### src/rtl/fetch_sequencer_if.sv
// fetch_sequencer_if: fetch/issue bus between the sequencer, instruction cache, ALU flags and execute stage
interface fetch_sequencer_if;
  logic        run;
  logic [15:0] ir_in;
  logic        zf;
  logic        cf;
  logic        exec_done;
  logic [15:0] addr;
  logic        fetch_en;
  logic        issue_valid;
  logic [15:0] ir_out;
  logic        halted;
  logic [15:0] retired;
  modport master (
    input  run, ir_in, zf, cf, exec_done,
    output addr, fetch_en, issue_valid, ir_out, halted, retired
  );
  modport slave (
    output run, ir_in, zf, cf, exec_done,
    input  addr, fetch_en, issue_valid, ir_out, halted, retired
  );
endinterface

### src/rtl/fetch_sequencer.sv
// fetch_sequencer: PC/fetch sequencer resolving conditional jumps and halt locally, issuing the rest to execute
module fetch_sequencer #(
  parameter logic [15:0] RESET_PC = 16'h0000,
  parameter logic [4:0]  HLT_OP   = 5'b11111
) (
  input logic               clk,
  input logic               rst_n,
  fetch_sequencer_if.master bus
);
  typedef enum logic [2:0] {IDLE, FETCH, DECODE, ISSUE, HALT} state_t;
  state_t      state_q, state_d;
  logic [15:0] pc_q, pc_d;
  logic [15:0] ir_q, ir_d;
  logic        valid_q, valid_d;
  logic        halted_q, halted_d;
  logic [15:0] retired_q, retired_d;
  logic [4:0]  op;
  logic [15:0] tgt;
  logic        is_jump;
  logic        taken;
  assign op      = bus.ir_in[15:11];
  assign tgt     = {8'h00, bus.ir_in[7:0]};
  assign is_jump = (op == 5'b01100) || (op == 5'b01111) || (op == 5'b10000);
  assign taken   = (op == 5'b01100) ? !bus.zf :
                   (op == 5'b01111) ? bus.cf : (bus.cf | bus.zf);
  // next-state and datapath updates, one instruction step per state
  always_comb begin
    state_d   = state_q;
    pc_d      = pc_q;
    ir_d      = ir_q;
    valid_d   = valid_q;
    halted_d  = halted_q;
    retired_d = retired_q;
    case (state_q)
      IDLE:    state_d = bus.run ? FETCH : IDLE;
      FETCH:   state_d = DECODE;
      DECODE: begin
        if (is_jump) begin
          pc_d      = taken ? tgt : pc_q + 16'd1;
          retired_d = retired_q + 16'd1;
          state_d   = FETCH;
        end else if (op == HLT_OP) begin
          halted_d  = 1'b1;
          retired_d = retired_q + 16'd1;
          state_d   = HALT;
        end else begin
          ir_d    = bus.ir_in;
          valid_d = 1'b1;
          state_d = ISSUE;
        end
      end
      ISSUE: begin
        if (bus.exec_done) begin
          valid_d   = 1'b0;
          pc_d      = pc_q + 16'd1;
          retired_d = retired_q + 16'd1;
          state_d   = FETCH;
        end
      end
      default: ;
    endcase
  end
  // state and datapath registers, reset overrides every state including HALT
  always_ff @(posedge clk) begin
    if (!rst_n) begin
      state_q   <= IDLE;
      pc_q      <= RESET_PC;
      ir_q      <= 16'h0000;
      valid_q   <= 1'b0;
      halted_q  <= 1'b0;
      retired_q <= 16'h0000;
    end else begin
      state_q   <= state_d;
      pc_q      <= pc_d;
      ir_q      <= ir_d;
      valid_q   <= valid_d;
      halted_q  <= halted_d;
      retired_q <= retired_d;
    end
  end
  assign bus.addr        = pc_q;
  assign bus.fetch_en    = (state_q == FETCH);
  assign bus.issue_valid = valid_q;
  assign bus.ir_out      = ir_q;
  assign bus.halted      = halted_q;
  assign bus.retired     = retired_q;
endmodule

### src/flat_wrapper.sv
// flat-port wrapper written by rule: the top's interface ports become plain ports
module fetch_sequencer_flat 
#(
  parameter logic [15:0] RESET_PC = 16'h0000,
  parameter logic [4:0]  HLT_OP   = 5'b11111
)
  (clk, rst_n, bus_run, bus_ir_in, bus_zf, bus_cf, bus_exec_done, bus_addr, bus_fetch_en, bus_issue_valid, bus_ir_out, bus_halted, bus_retired);
  fetch_sequencer_if bus_i ();
  input logic clk;
  input logic rst_n;
  input wire logic [$bits(bus_i.run)-1:0] bus_run;
  input wire logic [$bits(bus_i.ir_in)-1:0] bus_ir_in;
  input wire logic [$bits(bus_i.zf)-1:0] bus_zf;
  input wire logic [$bits(bus_i.cf)-1:0] bus_cf;
  input wire logic [$bits(bus_i.exec_done)-1:0] bus_exec_done;
  output wire logic [$bits(bus_i.addr)-1:0] bus_addr;
  output wire logic [$bits(bus_i.fetch_en)-1:0] bus_fetch_en;
  output wire logic [$bits(bus_i.issue_valid)-1:0] bus_issue_valid;
  output wire logic [$bits(bus_i.ir_out)-1:0] bus_ir_out;
  output wire logic [$bits(bus_i.halted)-1:0] bus_halted;
  output wire logic [$bits(bus_i.retired)-1:0] bus_retired;
  assign bus_i.run = bus_run;
  assign bus_i.ir_in = bus_ir_in;
  assign bus_i.zf = bus_zf;
  assign bus_i.cf = bus_cf;
  assign bus_i.exec_done = bus_exec_done;
  assign bus_addr = bus_i.addr;
  assign bus_fetch_en = bus_i.fetch_en;
  assign bus_issue_valid = bus_i.issue_valid;
  assign bus_ir_out = bus_i.ir_out;
  assign bus_halted = bus_i.halted;
  assign bus_retired = bus_i.retired;
  fetch_sequencer #(.RESET_PC(RESET_PC), .HLT_OP(HLT_OP)) u_core (.clk(clk), .rst_n(rst_n), .bus(bus_i));
endmodule
### config.mk
export PLATFORM = asap7
export DESIGN_NAME = fetch_sequencer_flat
export DESIGN_NICKNAME = d
export VERILOG_FILES = /design/src/rtl/fetch_sequencer_if.sv /design/src/rtl/fetch_sequencer.sv /design/src/flat_wrapper.sv
export SDC_FILE = /design/constraint.sdc
export NUM_CORES = 1
export LEC_CHECK = 0
export BUFFER_PORTS_ARGS = -buffer_cell BUFx2_ASAP7_75t_R
export CAP_MARGIN = 20
export CELL_PAD_IN_SITES_DETAIL_PLACEMENT = 1
export CELL_PAD_IN_SITES_GLOBAL_PLACEMENT = 1
export CORE_AREA = 1.5 1.5 11.1 11.3
export CORNER = TC
export DETAILED_ROUTE_END_ITERATION = 10
export DIE_AREA = 0 0 12.6 12.8
export GPL_TIMING_DRIVEN = 0
export PLACE_DENSITY = 0.95
export SETUP_SLACK_MARGIN = 5.0
export SLEW_MARGIN = 40
export SYNTH_ARGS = -nofsm -noshare
export SYNTH_HDL_FRONTEND = slang
export SYNTH_SLANG_ARGS = --single-unit
### constraint.sdc
# times in ps, capacitances in fF
create_clock -name clk -period 890 [get_ports clk]
set_input_delay 44.5 -clock clk [delete_from_list [all_inputs] [get_ports clk]]
set_output_delay 44.5 -clock clk [all_outputs]
set_load 10 [all_outputs]
==> results.cfg, run 1 <==
[outcome]
status = complete, no violations

[global_route]
grt_max_degree = 17
grt_pass1_vias = 3143
grt_pass1_wl_mm = 1.55
overflow = 0
track_usage = 0.0720

[floorplanning]
io_pins = 73
start_util = 0.454
rows = 35
die-width_um = 12.6
die_height_um = 12.8
die-area_um2 = 161
core-area_um2 = 90.3

[place]
dp_hpwl_um = 760
post_dp_cell_area_um2 = 48.3
port-buffer-count = 72
gp_congestion = 0.529

[power]
sw_frac_of_total = 0.299
intPower_mw = 0.105
power-per-cell-area_nw_per_um2 = 3030
pwr-share-seq = 0.502
vdd_drop_max_mv = 0.963
power.switching_mw = 0.0447
combPwrFrac = 0.213
pwr-share-clk = 0.285
leakagePower_nw = 47.8

[sta]
grt_setup_unrepaired = false
final_max_slew_viol_count = 0
min_period_over_period = 0.412
hold_violations = 0
clock.fmax_ghz = 2.73
setup_violations = 0
slew_headroom = 0.609
clock_skew_ps = 6.62
fin_setup_tns_ps = 0
max_slew.worst_pin.slew_ps = 125
final.min_clock_period_ps = 367

[cells_and_area]
synthToLayoutAreaGrowth_pct = 20.2
n_antenna_cell = 0
finalInstanceArea_um2 = 49.3
final_nets = 432
drive_above_1_share = 0.428

[logic_synthesis]
async_flop_share = 0
yosysMostFrequentCell = INVx1
ys_top_cells_by_area = DFFHQNx1 (38%), OA211x2 (6.8%), INVx1 (6.5%), AO21x1 (5.1%), AND3x1 (4.3%)
avgSynthCellArea_um2 = 0.124
synth_fp_nets = 353
yosysWarnings = 1
ys_ff_latch = 53
synth_top_area_share = 0.377
seq_area_frac_synth = 0.377
syn_area_um2 = 41.0
synth.top_cells.by_count = INVx1 (61), DFFHQNx1 (53), AO21x1 (24), OA211x2 (24), AND3x1 (20)
synthCells = 331
ys.flop_type = DFFHQNx1
post-synth-top-area-cell = DFFHQNx1
synthDistinctLibCells = 31

[clocking]
cts.hold.buffers_added = 0
cts.repair.resized = 0
ctsHtreeMaxLevel = 2
clkSinkCount = 53
clockRootBuffer = BUFx2
numCtsBuffers = 5
clockBufferDepth = 2
cts_tree = done
clk_pin_slew_ps = 51
clkLatencyLatePin_ps = 61
postCtsSetupBuffers = 0

[critical_path]
worstSetupStartpointType = flip-flop
arrival_ps = 416
cp_max_fo = 10
setup.worst_path.end_class = flip-flop
worstSetupPathType = flip-flop to flip-flop
timing.rr.start = u_core.bus.addr[1]
worstPathRequired_ps = 939
path_cells = OR4x2 -> OR4x2 -> OR5x1 -> OA21x2 -> BUFx6f -> OAI21x1 -> AND3x2
rrSetupSlack_ps = 523
slowest_stage = DFFHQNx1
cpPeakStageDelay_ps = 79
crit_top_cell = OR4x2
ff2ff_path_depth = 7
rr_endpoint = u_core.bus.addr[15]

[detailed_routing]
via_per_inst = 6.65
routed_wl_um = 955
post_drt_wl_per_cell_um = 1.99
drc = 0
wl_m4_um = 86
vias = 3197
drtPass1Iterations = 4
routed.top_layer = M5
drtIter0Drc = 72
ant_nets = 0
wl_m2_um = 359
dr_wl_m3_um = 466

[min_path]
min_path_type = input port to flip-flop
hp-start = bus_ir_in[3]
min_to = u_core.bus.addr[3]
min_path_cells = 3

[flow_run]
cap_violations = 0
-- through the flow --
| stage | utilization | power (mW) | hold slack, ps | setup WS [ps] | std cells |
|---|---|---|---|---|---|
| after detailed placement | 0.535 | 0.110 | 68.1 | 515 | 473 |
| final | 0.546 | 0.150 | 4.69 | 523 | 481 |
| after global placement | 0.535 | 0.110 | 67.7 | 517 | 473 |
| after global routing | 0.546 | 0.153 | 1.32 | 516 | 481 |
| after floorplan | - | 0.103 | 54.1 | 549 | 331 |
| after CTS | 0.546 | 0.150 | 3.29 | 526 | 481 |
-- cell type report --
type | count | area (um2)
Timing Repair Buffer | 72 | 5.25
Inverter | 61 | 2.67
Clock buffer | 7 | 0.919
Buffer | 12 | 1.06
Tap cell | 70 | 2.04
Clock inverter | 1 | 0.0729
Sequential cell | 53 | 15.5
Fill cell | 670 | 41.0
Multi-Input combinational cell | 205 | 21.9
-- worst max path at each step --
stage,startpoint,end,cells past startpoint
after floorplan,u_core.bus.addr[1],u_core.bus.addr[15],7
after global placement,bus_ir_in[12],u_core.bus.addr[15],7
after detailed placement,bus_ir_in[12],u_core.bus.addr[15],7
after CTS,u_core.bus.addr[1],u_core.bus.addr[11],7
after global routing,u_core.bus.addr[1],u_core.bus.addr[15],7
final,u_core.bus.addr[1],u_core.bus.addr[15],7
-- power groups by stage --
stage / combinational [mW] / clock [mW] / sequential, mW
after floorplan: 0.0245 / 0 / 0.0782
after global placement: 0.0316 / 0 / 0.0783
after detailed placement: 0.0319 / 0 / 0.0783
after CTS: 0.0320 / 0.0430 / 0.0750
after global routing: 0.0331 / 0.0450 / 0.0752
final: 0.0319 / 0.0427 / 0.0750
-- layout by cell type, fill, tap and decap left out, drive strengths merged, types with 8 or more instances in the layout --
cell type	n
DFFHQN	53
OA21	10
AND2	19
INV	62
OAI21	14
NOR2	8
AND3	22
OA211	24
OR4	10
XNOR2	9
BUF	91
OR3	17
NAND2	11
AO21	24
OR2	11
-- registers in the layout (all words and copies together) (netlist names) --
register / cells
u_core.bus.addr: 16
u_core.bus.halted: 1
u_core.bus.ir_out: 16
u_core.bus.issue_valid: 1
u_core.bus.retired: 16
u_core.state_q: 3
-- metal layers --
| metal | vias up | track usage |
|---|---|---|
| M7 | - | 0 |
| M6 | 0 | 0 |
| M5 | 0 | 0.0248 |
| M4 | 43 | 0.0208 |
| M3 | 168 | 0.147 |
| M2 | 1700 | 0.157 |
| M1 | 1286 | - |
-- kinds of logic (layout without fill, tap and decap cells) --
kind of cell,after synthesis,in the layout,share of synthesized area
AOI/OAI and AO/OA,90,90,0.259
xor gates and xnor gates,9,9,0.0352
buffers and inverters,73,153,0.0909
DFF,53,53,0.377
and+or+nand+nor,106,106,0.238
-- worst max-delay path: cells and delay by family, from the launching register on --
kind / cells / cell delay (ps)
buffers and inverters: 1 / 24
flip-flops: 1 / 79
AND/OR/NAND/NOR: 4 / 205
AO/OA/AOI/OAI: 2 / 44
(Power assumes the default switching activity.)
==> inputs of run 2 (changes only) <==
Settings changed: CORE_AREA 1.5 1.5 11.1 11.3 to 1.5 1.5 11.5 11.7, DIE_AREA 0 0 12.6 12.8 to 0 0 13 13.2, PLACE_DENSITY 0.95 to 0.89.
Clock period 890 ps to 371 ps, I/O delays scaled along.
==> run 2 against run 1 <==
  * Critical path depth stayed put
  * Total power rose to 2.8 times the previous value
  * Design area is 6.5% higher
  * Utilization is 1.7 points lower
  * Combinational power grew to 2.6 times the previous value
  * Worst hold slack got worse by 1.4 ps
==> results.cfg, run 2 (synthesis gave the netlist of run 1 again) <==
[floorplanning]
io_pins = 73
rows = 37
die-width_um = 13
die-area_um2 = 172
die_height_um = 13.2
start_util = 0.413
core-area_um2 = 99.3

[power]
pwr-share-clk = 0.370
sw_frac_of_total = 0.272
pwr-share-seq = 0.433
power-per-cell-area_nw_per_um2 = 7920
leakagePower_nw = 51.8
intPower_mw = 0.303
combPwrFrac = 0.197
power.switching_mw = 0.113
vdd_drop_max_mv = 2.27

[critical_path]
cp_max_fo = 10
worstPathRequired_ps = 421
ff2ff_path_depth = 7
worstSetupStartpointType = flip-flop
worstSetupPathType = flip-flop to flip-flop
arrival_ps = 406
setup.worst_path.end_class = flip-flop

[cells_and_area]
drive_above_1_share = 0.470
layout_common_cells = BUFx2 (114), INVx1 (61), DFFHQNx1 (53)
n_antenna_cell = 0
final_nets = 464
layout_commonest_cell = BUFx2
finalInstanceArea_um2 = 52.5
synthToLayoutAreaGrowth_pct = 28.0

[outcome]
status = complete, no violations

[global_route]
grt.m2_usage = 0.147
grt_pass1_vias = 3396
grt_pass1_wl_mm = 1.65
track_usage = 0.0735
gr-usage-m4 = 0.0230
grt_max_degree = 18
overflow = 0
grtUsagem3 = 0.160
grt.busiest_layer = M3

[clocking]
cts_tree = done
clkSinkCount = 53
clockRootBuffer = BUFx2
cts.repair.resized = 0
clk_pin_slew_ps = 56
ctsHtreeMaxLevel = 2
numCtsBuffers = 5
clkLatencyLatePin_ps = 63
clockBufferDepth = 2

[detailed_routing]
drc = 0
drtIter0Drc = 93
routed_wl_mm = 1.03
drtPass1Iterations = 4
post_drt_wl_per_cell_um = 1.99
ant_nets = 0
via_per_inst = 6.50
vias = 3362

[sta]
hold_violations = 0
grt_setup_unrepaired = false
slew_headroom = 0.605
final_max_slew_viol_count = 0
fin_setup_tns_ps = 0
clock_skew_ps = 8.21
final.min_clock_period_ps = 356
setup_violations = 0
min_period_over_period = 0.960
max_slew.worst_pin.slew_ps = 126
clock.fmax_ghz = 2.81

[min_path]
min_path_type = input port to flip-flop
min_path_cells = 4

[place]
post_dp_cell_area_um2 = 48.4
gp_congestion = 0.516
dp_hpwl_um = 779
port-buffer-count = 72

[flow_run]
cap_violations = 0
## run 2: cell count changes in the layout (fill, tap and decap cells not counted), sizes merged
cell | previous run | this run
BUF | 91 | 124
INV | 62 | 61
## run 2: path summary, 6_finish.rpt
| kind | from | end | slack, ps |
|---|---|---|---|
| hold reg to reg | u_core.bus.halted | u_core.bus.halted | 66 |
| setup reg to reg | u_core.bus.addr[0] | u_core.bus.addr[15] | 15 |
| hold / removal | bus_exec_done | u_core.state_q[1] | 3 |
| setup / recovery | u_core.bus.addr[0] | u_core.bus.addr[15] | 15 |
## run 2: what timing repair did
item                                   in CTS  in global routing
pin swaps                                   0                  1
endpoints found under the hold margin      24                  2
setup endpoints to repair                   3                  6
hold buffers                               26                  2
setup buffers                               1                  3
gates cloned                                0                  0
## run 2: layer usage
layer  vias to the layer above  wire [um]
M2                        1793        357
M4                          55         84
M1                        1350          -
M7                           -          0
M6                           0          0
M3                         164        543
M5                           0         44
## run 2: stage by stage
step | total power, mW | setup slack (ps) | instances | hold WS [ps] | utilization
2_1_floorplan | 0.246 | 30.2 | 331 | 28.2 | -
3_3_place_gp | 0.264 | 17.5 | 477 | 47.8 | 0.488
3_5_place_dp | 0.264 | 11.9 | 477 | 48.5 | 0.488
4_1_cts | 0.416 | 6.83 | 512 | 0.374 | 0.525
5_1_grt | 0.424 | 8.69 | 517 | 0.694 | 0.529
6_report | 0.416 | 15.0 | 517 | 3.27 | 0.529
## run 2: final cells by class
type	instances	area [um2]
Buffer	12	1.06
Clock buffer	8	1.68
Fill cell	736	46.7
Inverter	61	2.67
Multi-Input combinational cell	205	21.9
Sequential cell	53	15.5
Tap cell	74	2.16
Timing Repair Buffer	104	7.64
## run 2: power groups by stage
stage | clock [mW] | combinational (mW) | sequential, mW
3_3_place_gp | 0 | 0.0758 | 0.188
2_1_floorplan | 0 | 0.0588 | 0.188
3_5_place_dp | 0 | 0.0766 | 0.188
5_1_grt | 0.159 | 0.0852 | 0.180
4_1_cts | 0.154 | 0.0816 | 0.180
6_report | 0.154 | 0.0820 | 0.180
## run 2: worst max-delay path, cell delays in order (launching register included)
cell and delay (ps):
DFFHQNx1 76, OR4x2 56, OR4x2 61, OR5x1 52
OA21x2 30, BUFx6f 24, OAI21x1 14, AND3x2 28
==> inputs of run 3 (changes only) <==
Settings changed: BUFFER_PORTS_ARGS -buffer_cell BUFx2_ASAP7_75t_R to unset, CORE_AREA 1.5 1.5 11.5 11.7 to 1.5 1.5 10.9 11.1, DIE_AREA 0 0 13 13.2 to 0 0 12.4 12.6, DONT_BUFFER_PORTS set to 1, PLACE_DENSITY 0.89 to 0.88.
==> run 3 against run 2 <==
  * Die area shrank 9.0%
  * Largest power group unchanged
  * Clock power shrank 45%
  * Sequential share of layout area grew 2.7 points
  * Flip-flop and latch count is the same
  * Highest routed layer unchanged
  * Global-route usage grew 1.1 points
  * Wire length grew 6.6%
  * Critical endpoint is now u_core.bus.addr[11]
  * Total power shrank 17%
  * Critical path depth is the same
  * Design area shrank 8.4%
  * Critical path type unchanged
==> results.cfg, run 3 (synthesis gave the netlist of run 1 again) <==
[sta]
fin_setup_tns_ps = 0
clock.fmax_ghz = 2.79
final_max_slew_viol_count = 0
min_period_over_period = 0.965
final.min_clock_period_ps = 358
grt_setup_unrepaired = false
slew_headroom = 0.600
setup_violations = 0
max_slew.worst_pin.slew_ps = 128
hold_violations = 0
fin_ws_ps = 13.1
clock_skew_ps = 8.11

[clocking]
cts.repair.resized = 0
clockRootBuffer = BUFx2
ctsHtreeMaxLevel = 2
clkSinkCount = 53
clkLatencyLatePin_ps = 62
numCtsBuffers = 5
clk_pin_slew_ps = 52
cts_tree = done
clockBufferDepth = 2

[detailed_routing]
wl_m4_um = 116
vias = 3388
drc = 0
routed_wl_mm = 1.10
via_per_inst = 7.24
wl_m2_um = 356
ant_nets = 0
drtPass1Iterations = 4
post_drt_wl_per_cell_um = 2.34
dr_wl_m3_um = 569
drtIter0Drc = 79

[cells_and_area]
multiInputGateArea_um2 = 21.9
n_antenna_cell = 0
seqCellArea_um2 = 15.5
finalInstanceArea_um2 = 48.1
final_nets = 419
synthToLayoutAreaGrowth_pct = 17.3
final_cells = 468
num-fill-cells = 656
layout_common_cells = BUFx2 (71), INVx1 (61), DFFHQNx1 (53)
drive_above_1_share = 0.410
layout_commonest_cell = BUFx2

[floorplanning]
start_util = 0.465
die_height_um = 12.6
die-width_um = 12.4
rows = 35
die-area_um2 = 156
core-area_um2 = 88.3
io_pins = 73

[flow_run]
cap_violations = 0

[place]
post_dp_cell_area_um2 = 43.1
dp_hpwl_um = 712
pre_cts_slack_ps = 15.6
placedCellCount = 401
port-buffer-count = 0
gp_congestion = 0.537

[critical_path]
rr_endpoint = u_core.bus.addr[11]
cp_max_fo = 10
worstSetupStartpointType = flip-flop
slowest_stage = DFFHQNx1
worstSetupPathType = flip-flop to flip-flop
setup.worst_path.end_class = flip-flop
worstPathRequired_ps = 420
path_cells = OR4x2 -> OR4x2 -> OR5x1 -> OA21x2 -> BUFx6f -> OAI21x1 -> OA211x2
timing.rr.start = u_core.bus.addr[1]
startpoint = u_core.bus.addr[1]
arrival_ps = 406
rrSetupSlack_ps = 13
crit_top_cell = OR4x2
cpPeakStageDelay_ps = 73
ff2ff_path_depth = 7

[power]
leakagePower_nw = 44.7
vdd_drop_max_mv = 1.99
power-per-cell-area_nw_per_um2 = 7130

[min_path]
hp-start = bus_ir_in[15]
min_path_type = input port to flip-flop
min_to = u_core.bus.ir_out[15]
min_path_cells = 4

[outcome]
status = complete, no violations

[global_route]
grt_pass1_vias = 3244
track_usage = 0.0848
grt_pass1_wl_mm = 1.70
overflow = 0
grt_max_degree = 17
## run 3: cell count changes in the layout (fill, tap and decap cells not counted), sizes merged
cell,previous run,this run
BUF,124,77
INV,61,63
## run 3: power breakdown
group	total [mW]	internal, mW	switching, mW
Clock	0.0844	0.0275	0.0569
Sequential	0.180	0.177	0.00317
Combinational	0.0786	0.0292	0.0494
## run 3: through the flow
stage	hold WS (ps)	power, mW	util
finish	1.59	0.343	0.545
floorplan	28.2	0.246	-
global route	1.47	0.351	0.545
global placement	29.7	0.252	0.488
CTS	1.17	0.342	0.543
detailed placement	29.3	0.252	0.488
## run 3: critical path, delay by kind of cell, from the launching register on
kind / cells / cell delay, ps
compound gates: 3 / 71
flops: 1 / 73
simple gates: 3 / 174
buf+inv: 1 / 23
## run 3: worst max path at each step
stage	to	slack (ps)
after detailed placement	u_core.bus.addr[11]	16
after floorplan	u_core.bus.addr[15]	30
after global routing	u_core.bus.addr[3]	6
after CTS	u_core.bus.addr[11]	9
after global placement	u_core.bus.addr[15]	18
final	u_core.bus.addr[11]	13
## run 3: repair_timing
| item | in CTS | in global routing |
|---|---|---|
| setup endpoints to repair | 0 | 3 |
| hold endpoints to repair | 49 | 0 |
| setup buffers | 0 | 2 |
| hold buffers | 57 | 0 |
## run 3: cell type report
class	instances	share of cell area
multi-input cells	205	0.454
clock buffers	6	0.0118
flip-flops and latches	53	0.321
repair buffers	59	0.0900
inverters	61	0.0554
clock inverters	2	0.00303
plain buffers	12	0.0221
well taps	70	0.0424
## run 3: metal layers
layer	vias up	global-route usage	part of all wire
M1	1260	-	-
M2	1823	0.161	0.32
M3	243	0.184	0.52
M4	62	0.0379	0.11
M5	0	0.0280	0.050
M6	0	0	0
M7	-	0	0
